`src/rtl/exp_align_shift.sv`:
```
// FP adder alignment stage: routes the larger-exponent operand to the large path and
// right-shifts the smaller mantissa by the exponent difference into {mant, G, R, S}.
module exp_align_shift #(
  parameter int MANT_W = 24,
  parameter int EXP_W  = 8
) (
  input  logic                clk,
  input  logic                rst,
  input  logic                en,
  input  logic                in_valid,
  input  logic [MANT_W-1:0]   Mx,
  input  logic [MANT_W-1:0]   My,
  input  logic [EXP_W-1:0]    Ex,
  input  logic [EXP_W-1:0]    Ey,
  input  logic                Sx,
  input  logic                Sy,
  input  logic [EXP_W-1:0]    d,
  input  logic                sgn_d,
  input  logic                zero_d,
  output logic                out_valid,
  output logic [MANT_W-1:0]   M_large,
  output logic [MANT_W+2:0]   M_small_al,
  output logic [EXP_W-1:0]    E_large,
  output logic                S_large,
  output logic                S_small,
  output logic                swapped
);

  localparam int SH_W = MANT_W + 3;
  localparam int LVL  = $clog2(SH_W);

  logic                w_swap;
  logic [MANT_W-1:0]   w_m_large;
  logic [MANT_W-1:0]   w_m_small;
  logic [EXP_W-1:0]    w_e_large;
  logic                w_s_large;
  logic                w_s_small;

  logic                r1_valid;
  logic [MANT_W-1:0]   r1_m_large;
  logic [MANT_W-1:0]   r1_m_small;
  logic [EXP_W-1:0]    r1_e_large;
  logic                r1_s_large;
  logic                r1_s_small;
  logic [EXP_W-1:0]    r1_d;
  logic                r1_swap;

  logic [SH_W-1:0]     w_lvl [0:LVL];
  logic                w_stk [0:LVL];
  logic                w_sat;
  logic [SH_W-1:0]     w_al;

  logic                r2_valid;
  logic [MANT_W-1:0]   r2_m_large;
  logic [SH_W-1:0]     r2_m_small_al;
  logic [EXP_W-1:0]    r2_e_large;
  logic                r2_s_large;
  logic                r2_s_small;
  logic                r2_swap;

  // Operand routing; equal exponents (zero_d) always keep X on the large path.
  always_comb begin
    w_swap    = sgn_d & ~zero_d;
    w_m_large = Mx;
    w_m_small = My;
    w_e_large = Ex;
    w_s_large = Sx;
    w_s_small = Sy;
    if (w_swap) begin
      w_m_large = My;
      w_m_small = Mx;
      w_e_large = Ey;
      w_s_large = Sy;
      w_s_small = Sx;
    end else begin
      w_m_large = Mx;
      w_m_small = My;
      w_e_large = Ex;
      w_s_large = Sx;
      w_s_small = Sy;
    end
  end

  // Stage 1 register: swap decision, shift amount and valid.
  always_ff @(posedge clk or negedge rst) begin
    if (!rst) begin
      r1_valid   <= 1'b0;
      r1_m_large <= {MANT_W{1'b0}};
      r1_m_small <= {MANT_W{1'b0}};
      r1_e_large <= {EXP_W{1'b0}};
      r1_s_large <= 1'b0;
      r1_s_small <= 1'b0;
      r1_d       <= {EXP_W{1'b0}};
      r1_swap    <= 1'b0;
    end else if (en) begin
      r1_valid   <= in_valid;
      r1_m_large <= w_m_large;
      r1_m_small <= w_m_small;
      r1_e_large <= w_e_large;
      r1_s_large <= w_s_large;
      r1_s_small <= w_s_small;
      r1_d       <= d;
      r1_swap    <= w_swap;
    end
  end

  // Log barrel shifter: each level shifts by 2^k and folds the dropped bits into sticky.
  assign w_lvl[0] = {r1_m_small, 3'b000};
  assign w_stk[0] = 1'b0;

  for (genvar k = 0; k < LVL; k++) begin : g_lvl
    localparam int SH = 1 << k;
    assign w_lvl[k+1] = r1_d[k] ? {{SH{1'b0}}, w_lvl[k][SH_W-1:SH]} : w_lvl[k];
    assign w_stk[k+1] = w_stk[k] | (r1_d[k] & (|w_lvl[k][SH-1:0]));
  end

  assign w_sat = (r1_d >= EXP_W'(SH_W));

  // Final aligned value; beyond the field width the whole mantissa lands in sticky.
  always_comb begin
    w_al = {SH_W{1'b0}};
    if (w_sat) begin
      w_al = {{(SH_W-1){1'b0}}, |r1_m_small};
    end else begin
      w_al = {w_lvl[LVL][SH_W-1:1], w_lvl[LVL][0] | w_stk[LVL]};
    end
  end

  // Stage 2 register: aligned mantissa plus the large-path fields of the same operation.
  always_ff @(posedge clk or negedge rst) begin
    if (!rst) begin
      r2_valid      <= 1'b0;
      r2_m_large    <= {MANT_W{1'b0}};
      r2_m_small_al <= {SH_W{1'b0}};
      r2_e_large    <= {EXP_W{1'b0}};
      r2_s_large    <= 1'b0;
      r2_s_small    <= 1'b0;
      r2_swap       <= 1'b0;
    end else if (en) begin
      r2_valid      <= r1_valid;
      r2_m_large    <= r1_m_large;
      r2_m_small_al <= w_al;
      r2_e_large    <= r1_e_large;
      r2_s_large    <= r1_s_large;
      r2_s_small    <= r1_s_small;
      r2_swap       <= r1_swap;
    end
  end

  assign out_valid  = r2_valid;
  assign M_large    = r2_m_large;
  assign M_small_al = r2_m_small_al;
  assign E_large    = r2_e_large;
  assign S_large    = r2_s_large;
  assign S_small    = r2_s_small;
  assign swapped    = r2_swap;

endmodule

```
`config.mk`:
```
export PLATFORM = ihp-sg13g2
export DESIGN_NAME = exp_align_shift
export DESIGN_NICKNAME = d
export VERILOG_FILES = /design/src/rtl/exp_align_shift.sv
export SDC_FILE = /design/constraint.sdc
export NUM_CORES = 1
export LEC_CHECK = 0
export BUFFER_PORTS_ARGS = -buffer_cell sg13g2_buf_2
export CAP_MARGIN = 30
export CELL_PAD_IN_SITES_DETAIL_PLACEMENT = 1
export CELL_PAD_IN_SITES_GLOBAL_PLACEMENT = 1
export CORE_MARGIN = 24
export CORE_UTILIZATION = 33
export CTS_CLUSTER_SIZE = 5
export DETAILED_ROUTE_END_ITERATION = 12
export HOLD_SLACK_MARGIN = 0.08
export PLACE_DENSITY_LB_ADDON = 0.12
export SLEW_MARGIN = 20
export SYNTH_ARGS = -nofsm -noshare
export SYNTH_HDL_FRONTEND = slang
export SYNTH_SLANG_ARGS = --single-unit
```
`constraint.sdc`:
```
create_clock -name clk -period 1.6 [get_ports clk]
set_input_delay 0.16 -clock clk [delete_from_list [all_inputs] [get_ports clk]]
set_output_delay 0.16 -clock clk [all_outputs]
set_load 0.01 [all_outputs]
```
`ihp-sg13g2_excerpts/config.mk`:
```
# Excerpt of ihp-sg13g2/config.mk
# A value set with ?= is a default, which the design's own settings replace.
export DONT_USE_CELLS += \
sg13g2_lgcp_1 \
sg13g2_sighold \
sg13g2_slgcp_1 \
sg13g2_dfrbp_2
export IO_PLACER_V ?= Metal2
export IO_PLACER_H ?= Metal3
export MIN_ROUTING_LAYER    ?= Metal2
export MAX_ROUTING_LAYER    ?= Metal5
```
`ihp-sg13g2_excerpts/tech.lef`:
```
# Excerpt of ihp-sg13g2/lef/sg13g2_tech.lef
LAYER Metal1
  TYPE ROUTING ;
  DIRECTION HORIZONTAL ;
  PITCH 0.42 ;
  WIDTH 0.16 ;
END Metal1
LAYER Metal2
  TYPE ROUTING ;
  DIRECTION VERTICAL ;
  PITCH 0.48 ;
  WIDTH 0.20 ;
END Metal2
LAYER Metal3
  TYPE ROUTING ;
  DIRECTION HORIZONTAL ;
  PITCH 0.42 ;
  WIDTH 0.20 ;
END Metal3
LAYER Metal4
  TYPE ROUTING ;
  DIRECTION VERTICAL ;
  PITCH 0.48 ;
  WIDTH 0.20 ;
END Metal4
LAYER Metal5
  TYPE ROUTING ;
  DIRECTION HORIZONTAL ;
  PITCH 0.42 ;
  WIDTH 0.20 ;
END Metal5
# Excerpt of ihp-sg13g2/lef/sg13g2_stdcell.lef
SITE CoreSite
  CLASS CORE ;
  SIZE 0.48 BY 3.78 ;
END CoreSite
```
`ihp-sg13g2_excerpts/setRC.tcl`:
```
# Excerpt of ihp-sg13g2/setRC.tcl
# kohm/um and pF/um, for estimates until the routed wires are extracted.
set_layer_rc -layer Metal2 -resistance 2.53519E-03 -capacitance 1.69121E-04
set_layer_rc -layer Metal3 -resistance 1.54329E-03 -capacitance 1.82832E-04
set_layer_rc -layer Metal4 -resistance 6.31424E-04 -capacitance 1.66454E-04
set_layer_rc -layer Metal5 -resistance 6.84051E-04 -capacitance 8.57431E-05
set_wire_rc -signal -resistance 2.07259E-03 -capacitance 1.73072E-04
set_wire_rc -clock -resistance 2.48603E-03 -capacitance 1.44812E-04
```
`ihp-sg13g2_excerpts/cells.lib`:
```
/* Excerpt of the cell library that the flow read, with its values unchanged. It holds, for a
   selection of cell families, the type with the most total area after synthesis of the first run.
   It also covers part of the worst setup path after synthesis of the first run. Delay tables are
   given for some arcs of that path, cut to the rows and columns near its slews and loads. The other
   tables are samples, cut to their first index points. Other cells, attributes and tables are
   omitted. */
/* ihp-sg13g2/lib/sg13g2_stdcell_typ_1p20V_25C.lib */
library (sg13g2_stdcell_typ_1p20V_25C) {
  delay_model : table_lookup;
  capacitive_load_unit (1,pf);
  leakage_power_unit : "1pW";
  time_unit : "1ns";
  voltage_unit : "1V";
  nom_temperature : 25;
  nom_voltage : 1.2;
  operating_conditions (sg13g2_stdcell_typ_1p20V_25C) {
    process : 1;
    temperature : 25;
    voltage : 1.2;
  }
  lu_table_template (TIMING_DELAY_7x7ds1) {
    variable_1 : input_net_transition;
    variable_2 : total_output_net_capacitance;
  }
  power_lut_template (passive_POWER_7x1ds1) {
    variable_1 : input_transition_time;
  }
  cell (sg13g2_a21oi_1) {
    area : 9.072;
    cell_leakage_power : 114.477;
    pin (Y) {
      direction : "output";
      function : "!((A1*A2)+B1)";
    }
    pin (A1) {
      direction : "input";
      capacitance : 0.00301392;
    }
    pin (A2) {
      direction : "input";
      capacitance : 0.00304949;
    }
    pin (B1) {
      direction : "input";
      capacitance : 0.00287829;
    }
  }
  cell (sg13g2_buf_16) {
    area : 45.36;
    pin (X) {
      direction : "output";
      function : "A";
      timing () {
        related_pin : "A";
        timing_sense : positive_unate;
        timing_type : combinational;
        cell_rise (TIMING_DELAY_7x7ds1) {
          index_1 ("0.0186, 0.0966, 0.174");
          index_2 ("0.001, 0.3744, 0.624");
          values ( \
            "0.0559696, 0.129942, 0.174003", \
            "0.09361, 0.168776, 0.212744", \
            "0.118026, 0.195208, 0.238981" \
          );
        }
      }
    }
    pin (A) {
      direction : "input";
      capacitance : 0.0170499;
    }
  }
  cell (sg13g2_dfrbpq_1) {
    area : 48.9888;
    cell_leakage_power : 510.516;
    pin (Q) {
      direction : "output";
      function : "IQ";
      timing () {
        related_pin : "CLK";
        timing_sense : non_unate;
        timing_type : rising_edge;
        cell_rise (TIMING_DELAY_7x7ds1) {
          index_1 ("0.0186, 0.0966, 0.174");
          index_2 ("0.001, 0.0234");
          values ( \
            "0.156312, 0.221556", \
            "0.193883, 0.259702", \
            "0.219552, 0.28525" \
          );
        }
      }
    }
    pin (CLK) {
      direction : "input";
      capacitance : 0.00276968;
      internal_power () {
        rise_power (passive_POWER_7x1ds1) {
          index_1 ("0.0186, 0.0966");
          values ( \
            "0.0110468, 0.0106605" \
          );
        }
      }
    }
    pin (D) {
      direction : "input";
      capacitance : 0.00141962;
    }
    pin (RESET_B) {
      direction : "input";
      capacitance : 0.00508666;
    }
    ff (IQ,IQN) {
      clear : "RESET_B'";
      clocked_on : "CLK";
      next_state : "D";
    }
  }
  cell (sg13g2_mux2_1) {
    area : 18.144;
    cell_leakage_power : 246.339;
    pin (X) {
      direction : "output";
      function : "(!S*A0)+(S*A1)";
    }
    pin (A0) {
      direction : "input";
      capacitance : 0.00278055;
    }
    pin (A1) {
      direction : "input";
      capacitance : 0.00288461;
    }
    pin (S) {
      direction : "input";
      capacitance : 0.00505031;
    }
  }
  cell (sg13g2_o21ai_1) {
    area : 9.072;
    pin (Y) {
      direction : "output";
      function : "!((A1+A2)*B1)";
      timing () {
        related_pin : "A2";
        timing_sense : negative_unate;
        timing_type : combinational;
        cell_rise (TIMING_DELAY_7x7ds1) {
          index_1 ("0.0186, 0.0966");
          index_2 ("0.001, 0.0234, 0.039");
          values ( \
            "0.0584838, 0.216364, 0.323736", \
            "0.0878974, 0.251992, 0.359716" \
          );
        }
      }
    }
    pin (A1) {
      direction : "input";
      capacitance : 0.00337155;
    }
    pin (A2) {
      direction : "input";
      capacitance : 0.0033406;
    }
    pin (B1) {
      direction : "input";
      capacitance : 0.00320963;
    }
  }
  cell (sg13g2_or4_1) {
    area : 14.5152;
    pin (X) {
      direction : "output";
      function : "(A+B+C+D)";
      timing () {
        related_pin : "A";
        timing_sense : positive_unate;
        timing_type : combinational;
        cell_fall (TIMING_DELAY_7x7ds1) {
          index_1 ("0.0186, 0.0966");
          index_2 ("0.001, 0.0234");
          values ( \
            "0.186325, 0.273292", \
            "0.21251, 0.299456" \
          );
        }
      }
    }
    pin (A) {
      direction : "input";
      capacitance : 0.00258785;
    }
    pin (B) {
      direction : "input";
      capacitance : 0.00249715;
    }
    pin (C) {
      direction : "input";
      capacitance : 0.00246439;
    }
    pin (D) {
      direction : "input";
      capacitance : 0.00238229;
    }
  }
}
```
Cells and area after synthesis of the first run, for the excerpt's cell types:

Instances and area
* dfrbpq_1: count 131, total area 6417.5 um^2
* mux2_1: count 80, total area 1451.5 um^2
* a21oi_1: count 141, total area 1279.2 um^2
* o21ai_1: count 29, total area 263.1 um^2
* buf_16: count 4, total area 181.4 um^2
* or4_1: count 2, total area 29.0 um^2
* types not in the excerpt (25): count 338, total area 3323.3 um^2
* all cells: count 725, total area 12945.1 um^2

Worst setup path after synthesis of the first run, arc by arc:

Ideal clock, no wire load.

* kind: register to register
* launch clock arrival: 0.0000 ns

Arc by arc
* dfrbpq_1: timing arc CLK -> Q, transitions rise -> rise, input slew 0.0000 ns, fanout 1, load 0.0173 pF, cell delay 0.1948 ns
* buf_16: timing arc A -> X, transitions rise -> rise, input slew 0.0798 ns, fanout 6, load 0.0654 pF, cell delay 0.0984 ns
* buf_16: timing arc A -> X, transitions rise -> rise, input slew 0.0327 ns, fanout 10, load 0.0788 pF, cell delay 0.0782 ns
* mux4_1: timing arc S0 -> X, transitions rise -> fall, input slew 0.0339 ns, fanout 2, load 0.0056 pF, cell delay 0.2192 ns
* mux2_2: timing arc A0 -> X, transitions fall -> fall, input slew 0.0464 ns, fanout 3, load 0.0083 pF, cell delay 0.1433 ns
* or4_1: timing arc A -> X, transitions fall -> fall, input slew 0.0449 ns, fanout 1, load 0.0024 pF, cell delay 0.2006 ns
* or4_1: timing arc C -> X, transitions fall -> fall, input slew 0.0403 ns, fanout 1, load 0.0032 pF, cell delay 0.1817 ns
* o21ai_1: timing arc A2 -> Y, transitions fall -> rise, input slew 0.0426 ns, fanout 1, load 0.0031 pF, cell delay 0.0826 ns
* nand3_1: timing arc B -> Y, transitions rise -> fall, input slew 0.0710 ns, fanout 1, load 0.0014 pF, cell delay 0.0735 ns

* arrival time: 1.2724 ns
* required time: 1.4739 ns
* path slack: 0.2014 ns

==> results by group, run 1 <==
Synthesis
  • Top cell type's share of synthesized area: between 40% and 50%
  • Post-synthesis sequential area ratio: between 40% and 50%
  • Area contributors post-synth: dfrbpq_1 (50%), mux2_1 (11%), a21oi_1 (9.9%), nor2b_1 (4.8%), nor2_1 (4.7%)
  • Mean area per synthesized cell: 17.9 um^2
  • Main synth FF type: dfrbpq_1
  • Post-Syn Area: 0.0129 mm^2
  • Synth area leader: dfrbpq_1
  • Flop and latch count out of synthesis: 131
  • Net Count, Synth: approximately 800
  • Post-Syn Instances: 725
  • Synthesis Warnings: 1
  • Distinct cell type count after synthesis: 31

Pwr
  • Pwr dens: about 600 mW/mm^2
  • Seq pwr share: 46.3%
  • Cell internal pwr: roughly 8600 uW
  • Clock Power Share: 39.2%
  • Switching part of the total: between 20% and 30%
  • Net Sw Power: around 2100 uW
  • P_leak: roughly 1.3 uW
  • Total power: ~11,000 uW
  • VDD IR max: about 12 mV
  • Logic pwr share: 14.5%

Setup path
  • CP Data Required Time: roughly 1.8 ns
  • Max FO, Critical Path: 8
  • Critical path buffer and inverter count: 2
  • Endpoint class of the critical path: flop
  • Worst Path Class, Setup: reg2reg
  • CP cell instances: buf_4 > buf_1 > mux2_1 > a22oi_1 > o21ai_1 > nor4_2 > a22oi_1 > o21ai_1 > nand3_1
  • Crit path DAT: around 1.8 ns
  • Worst path slowest cell: dfrbpq_2
  • Delay-heaviest family, CP: compound AO/OA/AOI/OAI gates
  • CP startpoint kind: flop
  • CP peak stage delay: approximately 0.23 ns

Place
  • Dpl ws: -0.00286 ns
  • Gpl congestion: 0.558
  • PortBufs: 142
  • Dpl cell area: 0.0146 mm^2
  • Dpl hpwl: about 26,000 um

Die
  • Die Y: 246 um
  • Tap Cells: 0
  • DIE WIDTH: roughly 250 um
  • Io pins: 143
  • FP Rows: 51
  • Die area: approximately 0.061 mm^2
  • CORE AREA: between 0.03 and 0.04 mm^2
  • Initial Utilization: around a third

Drt
  • Vias/cell: around 6.0
  • Iteration-0 DRC Markers: around 250
  • Wirelength per Cell: 30.9 um
  • Routed wire length: ~34,000 um
  • DRT antenna net count: 0
  • # DRC: 0
  • Via count: between 6k and 7k
  • Pre-antenna DRT Iters: 4

Final layout
  • Layout cell share with drive strength beyond 1: ~21%
  • Nets@finish: 1,169
  • Area Growth Syn to Fin: 37.6%
  • Most frequent cells in the layout: buf_2 (157), a21oi_1 (140), dfrbpq_1 (130), buf_1 (114), dlygate4sd3_1 (97)
  • Fill count: 2,528
  • Final instance area: about 0.018 mm^2
  • Most common cell after layout, fill and taps aside: buf_2
  • Ant. Diodes: 0
  • Fin util: 46.7%

Clocking
  • Num CTS Buffers: a little under 50
  • CTS tree: done
  • Skew-Pair Late Insertion Delay: about 0.37 ns
  • TritonCTS Sinks: ~130
  • Clock Root Buffer: buf_8
  • CTS HTree Levels: 5
  • Clk buf depth: 3
  • Clk pin slew, worst setup/hold paths: ~0.030 ns

GRT
  • Initial antenna violation count: 0
  • GRT Total Usage: around 7.3%
  • Vias in the first global route: 7,332
  • First-pass GRT wire length: about 52,000 um
  • Largest net degree at the start of global routing: 17
  • Grt ovf: 0

Timing
  • Worst-margin pin slew: ~0.38 ns
  • Endpoints failing setup: 0
  • Final hold vios: 0
  • Final min period: 1.54 ns
  • Max-fanout violation count: 1
  • Post-route clock skew: ~0.0076 ns
  • Period utilization: 96.6%
  • Setup WS post-layout: roughly 0.055 ns
  • Worst slew margin: around 85%
  • Slew Limit Fails: 0
  • Fmax: roughly 0.65 GHz

Flow run
  • Max-cap violations: 0

Hold path
  • Worst min path class: in2reg

Status
  • Failing checks: fanout limit
  • Outcome: complete, but fails checks
==> per-layer routing <==
layer   GRT usage [%]  vias to the layer above  routed length, um
Metal1              -                     3405                  -
Metal2           17.6                     3089              17500
Metal3           12.1                       93              15400
Metal4          0.283                        0                805
Metal5              0                        -                  0
==> power groups by stage <==
| stage | Combinational (uW) | Clock [uW] | Sequential (uW) |
|---|---|---|---|
| 6_report | 1560 | 4200 | 4960 |
| 5_1_grt | 1710 | 4430 | 5000 |
| 4_1_cts | 1550 | 4250 | 4970 |
| 3_5_place_dp | 1380 | 0 | 4990 |
| 3_3_place_gp | 1350 | 0 | 4980 |
| 2_1_floorplan | 843 | 0 | 4940 |
==> Yosys cell counts, types with 2 or more instances <==
library cell / count
or4_1: 2
and2_1: 8
mux2_1: 80
a21oi_1: 141
nor2_1: 83
nor3_1: 11
o21ai_1: 29
a22oi_1: 18
buf_2: 8
nor4_1: 13
nor2b_1: 69
buf_1: 47
buf_16: 4
or2_1: 2
inv_2: 2
inv_1: 10
nand2_1: 28
mux4_1: 15
nand3_1: 7
buf_4: 5
a21o_1: 3
dfrbpq_1: 131
==> registers in the layout (all words and copies together), names as in the netlist <==
register,flops
r1_d,8
S_small,1
M_small_al,27
E_large,8
r1_m_small,24
r1_s_large,1
r1_m_large,24
r1_s_small,1
swapped,1
r1_e_large,8
M_large,24
out_valid,1
r1_swap,1
r1_valid,1
S_large,1
==> what timing repair did <==
item,4_1_cts,5_1_grt
pin swaps,0,1
setup buffers,0,2
endpoints found under the hold margin,66,0
resized for setup,2,9
hold buffers,97,0
setup endpoints to repair,1,2
==> per-stage QoR <==
step	instances	TNS [ns]	hold slack (ns)
floorplan	725	0	0.257
global placement	939	0	0.279
detailed placement	939	-0.00286	0.283
CTS	1088	0	0.0807
global route	1090	-0.00697	0.109
finish	1090	0	0.0804
==> path summary, 6_finish.rpt <==
check / from / to / slack, ns / depth (start not counted)
worst max-delay path: r1_d[0] / M_small_al[0] / 0.06 / 9
worst min-delay path: Mx[22] / r1_m_small[22] / 0.08 / 3
min in group asynchronous: rst / r1_m_large[15] / 0.13 / 2
max in group asynchronous: rst / M_large[7] / 1.01 / 4
worst min register to register: M_small_al[11] / M_small_al[11] / 0.29 / 2
worst max register to register: r1_d[0] / M_small_al[0] / 0.06 / 9
==> cells by family (layout without fill, tap and decap cells) <==
group                  Yosys count  in the layout  share of synthesized area [%]
AND/OR/NAND/NOR                229            229                           14.9
multiplexers                    96             96                           15.8
AO/OA/AOI/OAI                  192            192                           13.8
flip-flops                     131            131                           49.6
buffers and inverters           77            442                           5.87
==> final cells by class <==
cell class                 count  area, um^2  area share, %
clock buffer                  49        1500           8.44
timing repair buffer         378        4020           22.6
inverter                      12        68.9          0.387
clock inverter                 3        16.3         0.0917
sequential                   131        6420           36.0
multi-input combinational    517        5790           32.5
==> worst min-delay path, stage by stage <==
cell and delay, ns:
buf_2 0.06, a21oi_1 0.10, a21oi_1 0.08
(Power assumes the default switching activity.)
==> run 2, diff against run 1 <==
Settings changed: HOLD_SLACK_MARGIN 0.08 to 0.1.
Clock period 1.6 ns to 1.9 ns, I/O delays scaled along.
==> run 2 against run 1 <==
Effect of this change: the flow still finishes with violations (fanout limit); sequential share of layout area increased by 0.64 points; worst hold slack improved by 0.045 ns; flip-flop and latch count unchanged; via count decreased by 2.1%; first-iteration DRC count increased by 15%; non-clock buffer count decreased by 30; critical path depth unchanged; utilization decreased by 0.83 points; clock power decreased by 16%; cell area decreased by 1.8%; power decreased by 16%; count of clock-buffer cells in the layout unchanged; critical endpoint unchanged.
==> results by group, run 2 (synthesized netlist as in run 1, its figures left out) <==
Clocking
  • CTS Hold Buffers Added: 99 (+2.1%)
  • TritonCTS Sinks: 131 (unchanged)
  • Clk buf depth: 3 (unchanged)
  • Post-cts resize count: 0 (-2)
  • Skew-Pair Late Insertion Delay: 0.37 ns (about the same)
  • CTS HTree Levels: 5 (unchanged)
  • Post-CTS Repair Setup Buffers: 0 (unchanged)
  • Clock Root Buffer: buf_8
  • CTS tree: done
  • Clk pin slew, worst setup/hold paths: 0.03 ns (about the same)
  • Num CTS Buffers: 49 (unchanged)

GRT
  • Initial antenna violation count: 0 (unchanged)
  • First-pass GRT wire length: 51,700 um (-0.50%)
  • GRT Total Usage: 7.34% (+0.0094 points)
  • Grt ovf: 0 (unchanged)
  • Largest net degree at the start of global routing: 17 (unchanged)
  • Vias in the first global route: 7,096 (-3.2%)

Drt
  • Routed wire length: 33,400 um (-0.76%)
  • DRT antenna net count: 0 (unchanged)
  • Via count: 6,450 (-2.1%)
  • Iteration-0 DRC Markers: 287 (+15%)
  • # DRC: 0 (unchanged)
  • Wirelength per Cell: 31.5 um (+2.0%)
  • Pre-antenna DRT Iters: 4 (unchanged)
  • Vias/cell: 6.08 (+0.69%)

Timing
  • Period utilization: 87.3% (-9.2 points)
  • Fmax: 0.603 GHz (-6.9%)
  • Final min period: 1.66 ns (+0.114 ns)
  • Slew Limit Fails: 0 (unchanged)
  • Worst-margin pin slew: 0.335 ns (-0.0404 ns)
  • Fin Setup TNS: 0 ns (unchanged)
  • Worst slew margin: 86.6% (+1.6 points)
  • Endpoints failing setup: 0 (unchanged)
  • Unrepaired setup endpoints after global routing: false
  • Max-fanout violation count: 1 (unchanged)
  • Final hold vios: 0 (unchanged)
  • Post-route clock skew: 0.00906 ns (+0.00147 ns)

Final layout
  • Area Growth Syn to Fin: 35.2%
  • Ant. Diodes: 0 (unchanged)
  • Layout cell share with drive strength beyond 1: 19.6% (-1.1 points)
  • Max FFs per register: 27 (unchanged)
  • Most frequent cells in the layout: buf_2 (151), a21oi_1 (141), dfrbpq_1 (131), dlygate4sd3_1 (99), buf_1 (96)
  • Most common cell after layout, fill and taps aside: buf_2
  • Nets@finish: 1,139 (-2.6%)

Setup path
  • Delay-heaviest family, CP: buffers and inverters
  • Worst Path Class, Setup: reg2reg
  • CP startpoint kind: flop
  • CP peak stage delay: 0.22 ns (about the same)
  • CP cell instances: buf_1 > buf_1 > mux2_1 > a22oi_1 > o21ai_1 > nor4_2 > a22oi_1 > o21ai_1 > nand3_1
  • Critical path buffer and inverter count: 2 (unchanged)
  • Endpoint class of the critical path: flop
  • CP Data Required Time: 2.14 ns (+0.31 ns)
  • FF-to-FF End: M_small_al[0]
  • Worst path slowest cell: buf_1
  • Reg2Reg Depth: 9 (unchanged)
  • Max FO, Critical Path: 7 (-1)
  • Reg2reg start: r1_d[0]
  • Crit path DAT: 1.90 ns (+0.12 ns)
  • R2r setup slk: 0.24 ns (+0.19 ns)

Pwr
  • Logic pwr share: 13.8% (-0.7 points)
  • Switching part of the total: 19.8% (-0.19 points)
  • Seq pwr share: 46.7% (+0.4 points)
  • Clock Power Share: 39.4% (+0.2 points)
  • Total power: 8950 uW (-16%)
  • P_leak: 1.34 uW (+1.1%)
  • Pwr dens: 512 mW/mm^2 (-15%)
  • VDD IR max: 7.25 mV (-39%)
  • Net Sw Power: 1780 uW (-17%)
  • Cell internal pwr: 7180 uW (-16%)

Die
  • Tap Cells: 0 (unchanged)
  • DIE WIDTH: 246 um (unchanged)
  • Die Y: 246 um (unchanged)
  • Die area: 0.0605 mm^2 (unchanged)
  • Initial Utilization: 34.0% (unchanged)
  • CORE AREA: 0.0381 mm^2 (unchanged)
  • FP Rows: 51 (unchanged)
  • Io pins: 143 (unchanged)

Place
  • Gpl congestion: 0.540 (-3.2%)
  • Dpl hpwl: 25,700 um (-0.96%)
  • PortBufs: 142 (unchanged)

Hold path
  • Hold depth: 3 (unchanged)
  • Worst min path class: in2reg
  • Critical hold path startpoint: Mx[19]
  • Min-Delay Endpoint: r1_m_small[19]

Status
  • Failing checks: fanout limit
  • Outcome: complete, but fails checks

Flow run
  • Max-cap violations: 0 (unchanged)
run 2: power by group through the flow:
stage                     Sequential [uW]  Clock (uW)  Combinational [uW]
after floorplan                      4160           0                 710
after global placement               4200           0                1080
after detailed placement             4210           0                1100
after CTS                            4190        3590                1250
after global routing                 4220        3730                1370
final                                4190        3530                1240
run 2: tightest hold or removal path, delay by kind of cell:
family | cells | cell delay, ns
compound gates | 2 | 0.18
buf+inv | 1 | 0.06
run 2: layer usage:
metal | GRT usage, % | up-vias | wire [um]
Metal1 | - | 3336 | -
Metal2 | 18.1 | 3042 | 17700
Metal3 | 11.9 | 72 | 15200
Metal4 | 0.0707 | 0 | 581
Metal5 | 0 | - | 0
run 2: area by class of cell:
type / instances / area, um^2
fillers: 2551 / 20600
flip-flops and latches: 131 / 6420
multi-input cells: 517 / 5770
repair buffers: 348 / 3720
clock buffers: 49 / 1500
inverters: 12 / 68.9
clock inverters: 3 / 16.3
run 2: worst max path at each step:
stage	startpoint	to	slack, ns	depth (start not counted)
2_1_floorplan	r1_d[0]	M_small_al[0]	0.50	8
3_3_place_gp	r1_d[0]	M_small_al[0]	0.33	9
3_5_place_dp	r1_d[0]	M_small_al[0]	0.25	9
4_1_cts	r1_d[0]	M_small_al[0]	0.22	9
5_1_grt	r1_d[0]	M_small_al[0]	0.07	9
6_report	r1_d[0]	M_small_al[0]	0.24	9
run 2: metrics by stage:
| stage | hold slack [ns] | instances | setup slack, ns | instance area [um^2] | utilization [%] |
|---|---|---|---|---|---|
| 2_1_floorplan | 0.275 | 725 | 0.501 | 12900 | - |
| 3_3_place_gp | 0.279 | 909 | 0.335 | 14400 | 37.7 |
| 3_5_place_dp | 0.283 | 909 | 0.254 | 14400 | 37.7 |
| 4_1_cts | 0.115 | 1060 | 0.218 | 17500 | 45.9 |
| 5_1_grt | 0.133 | 1060 | 0.0656 | 17500 | 45.9 |
| 6_report | 0.125 | 1060 | 0.241 | 17500 | 45.9 |
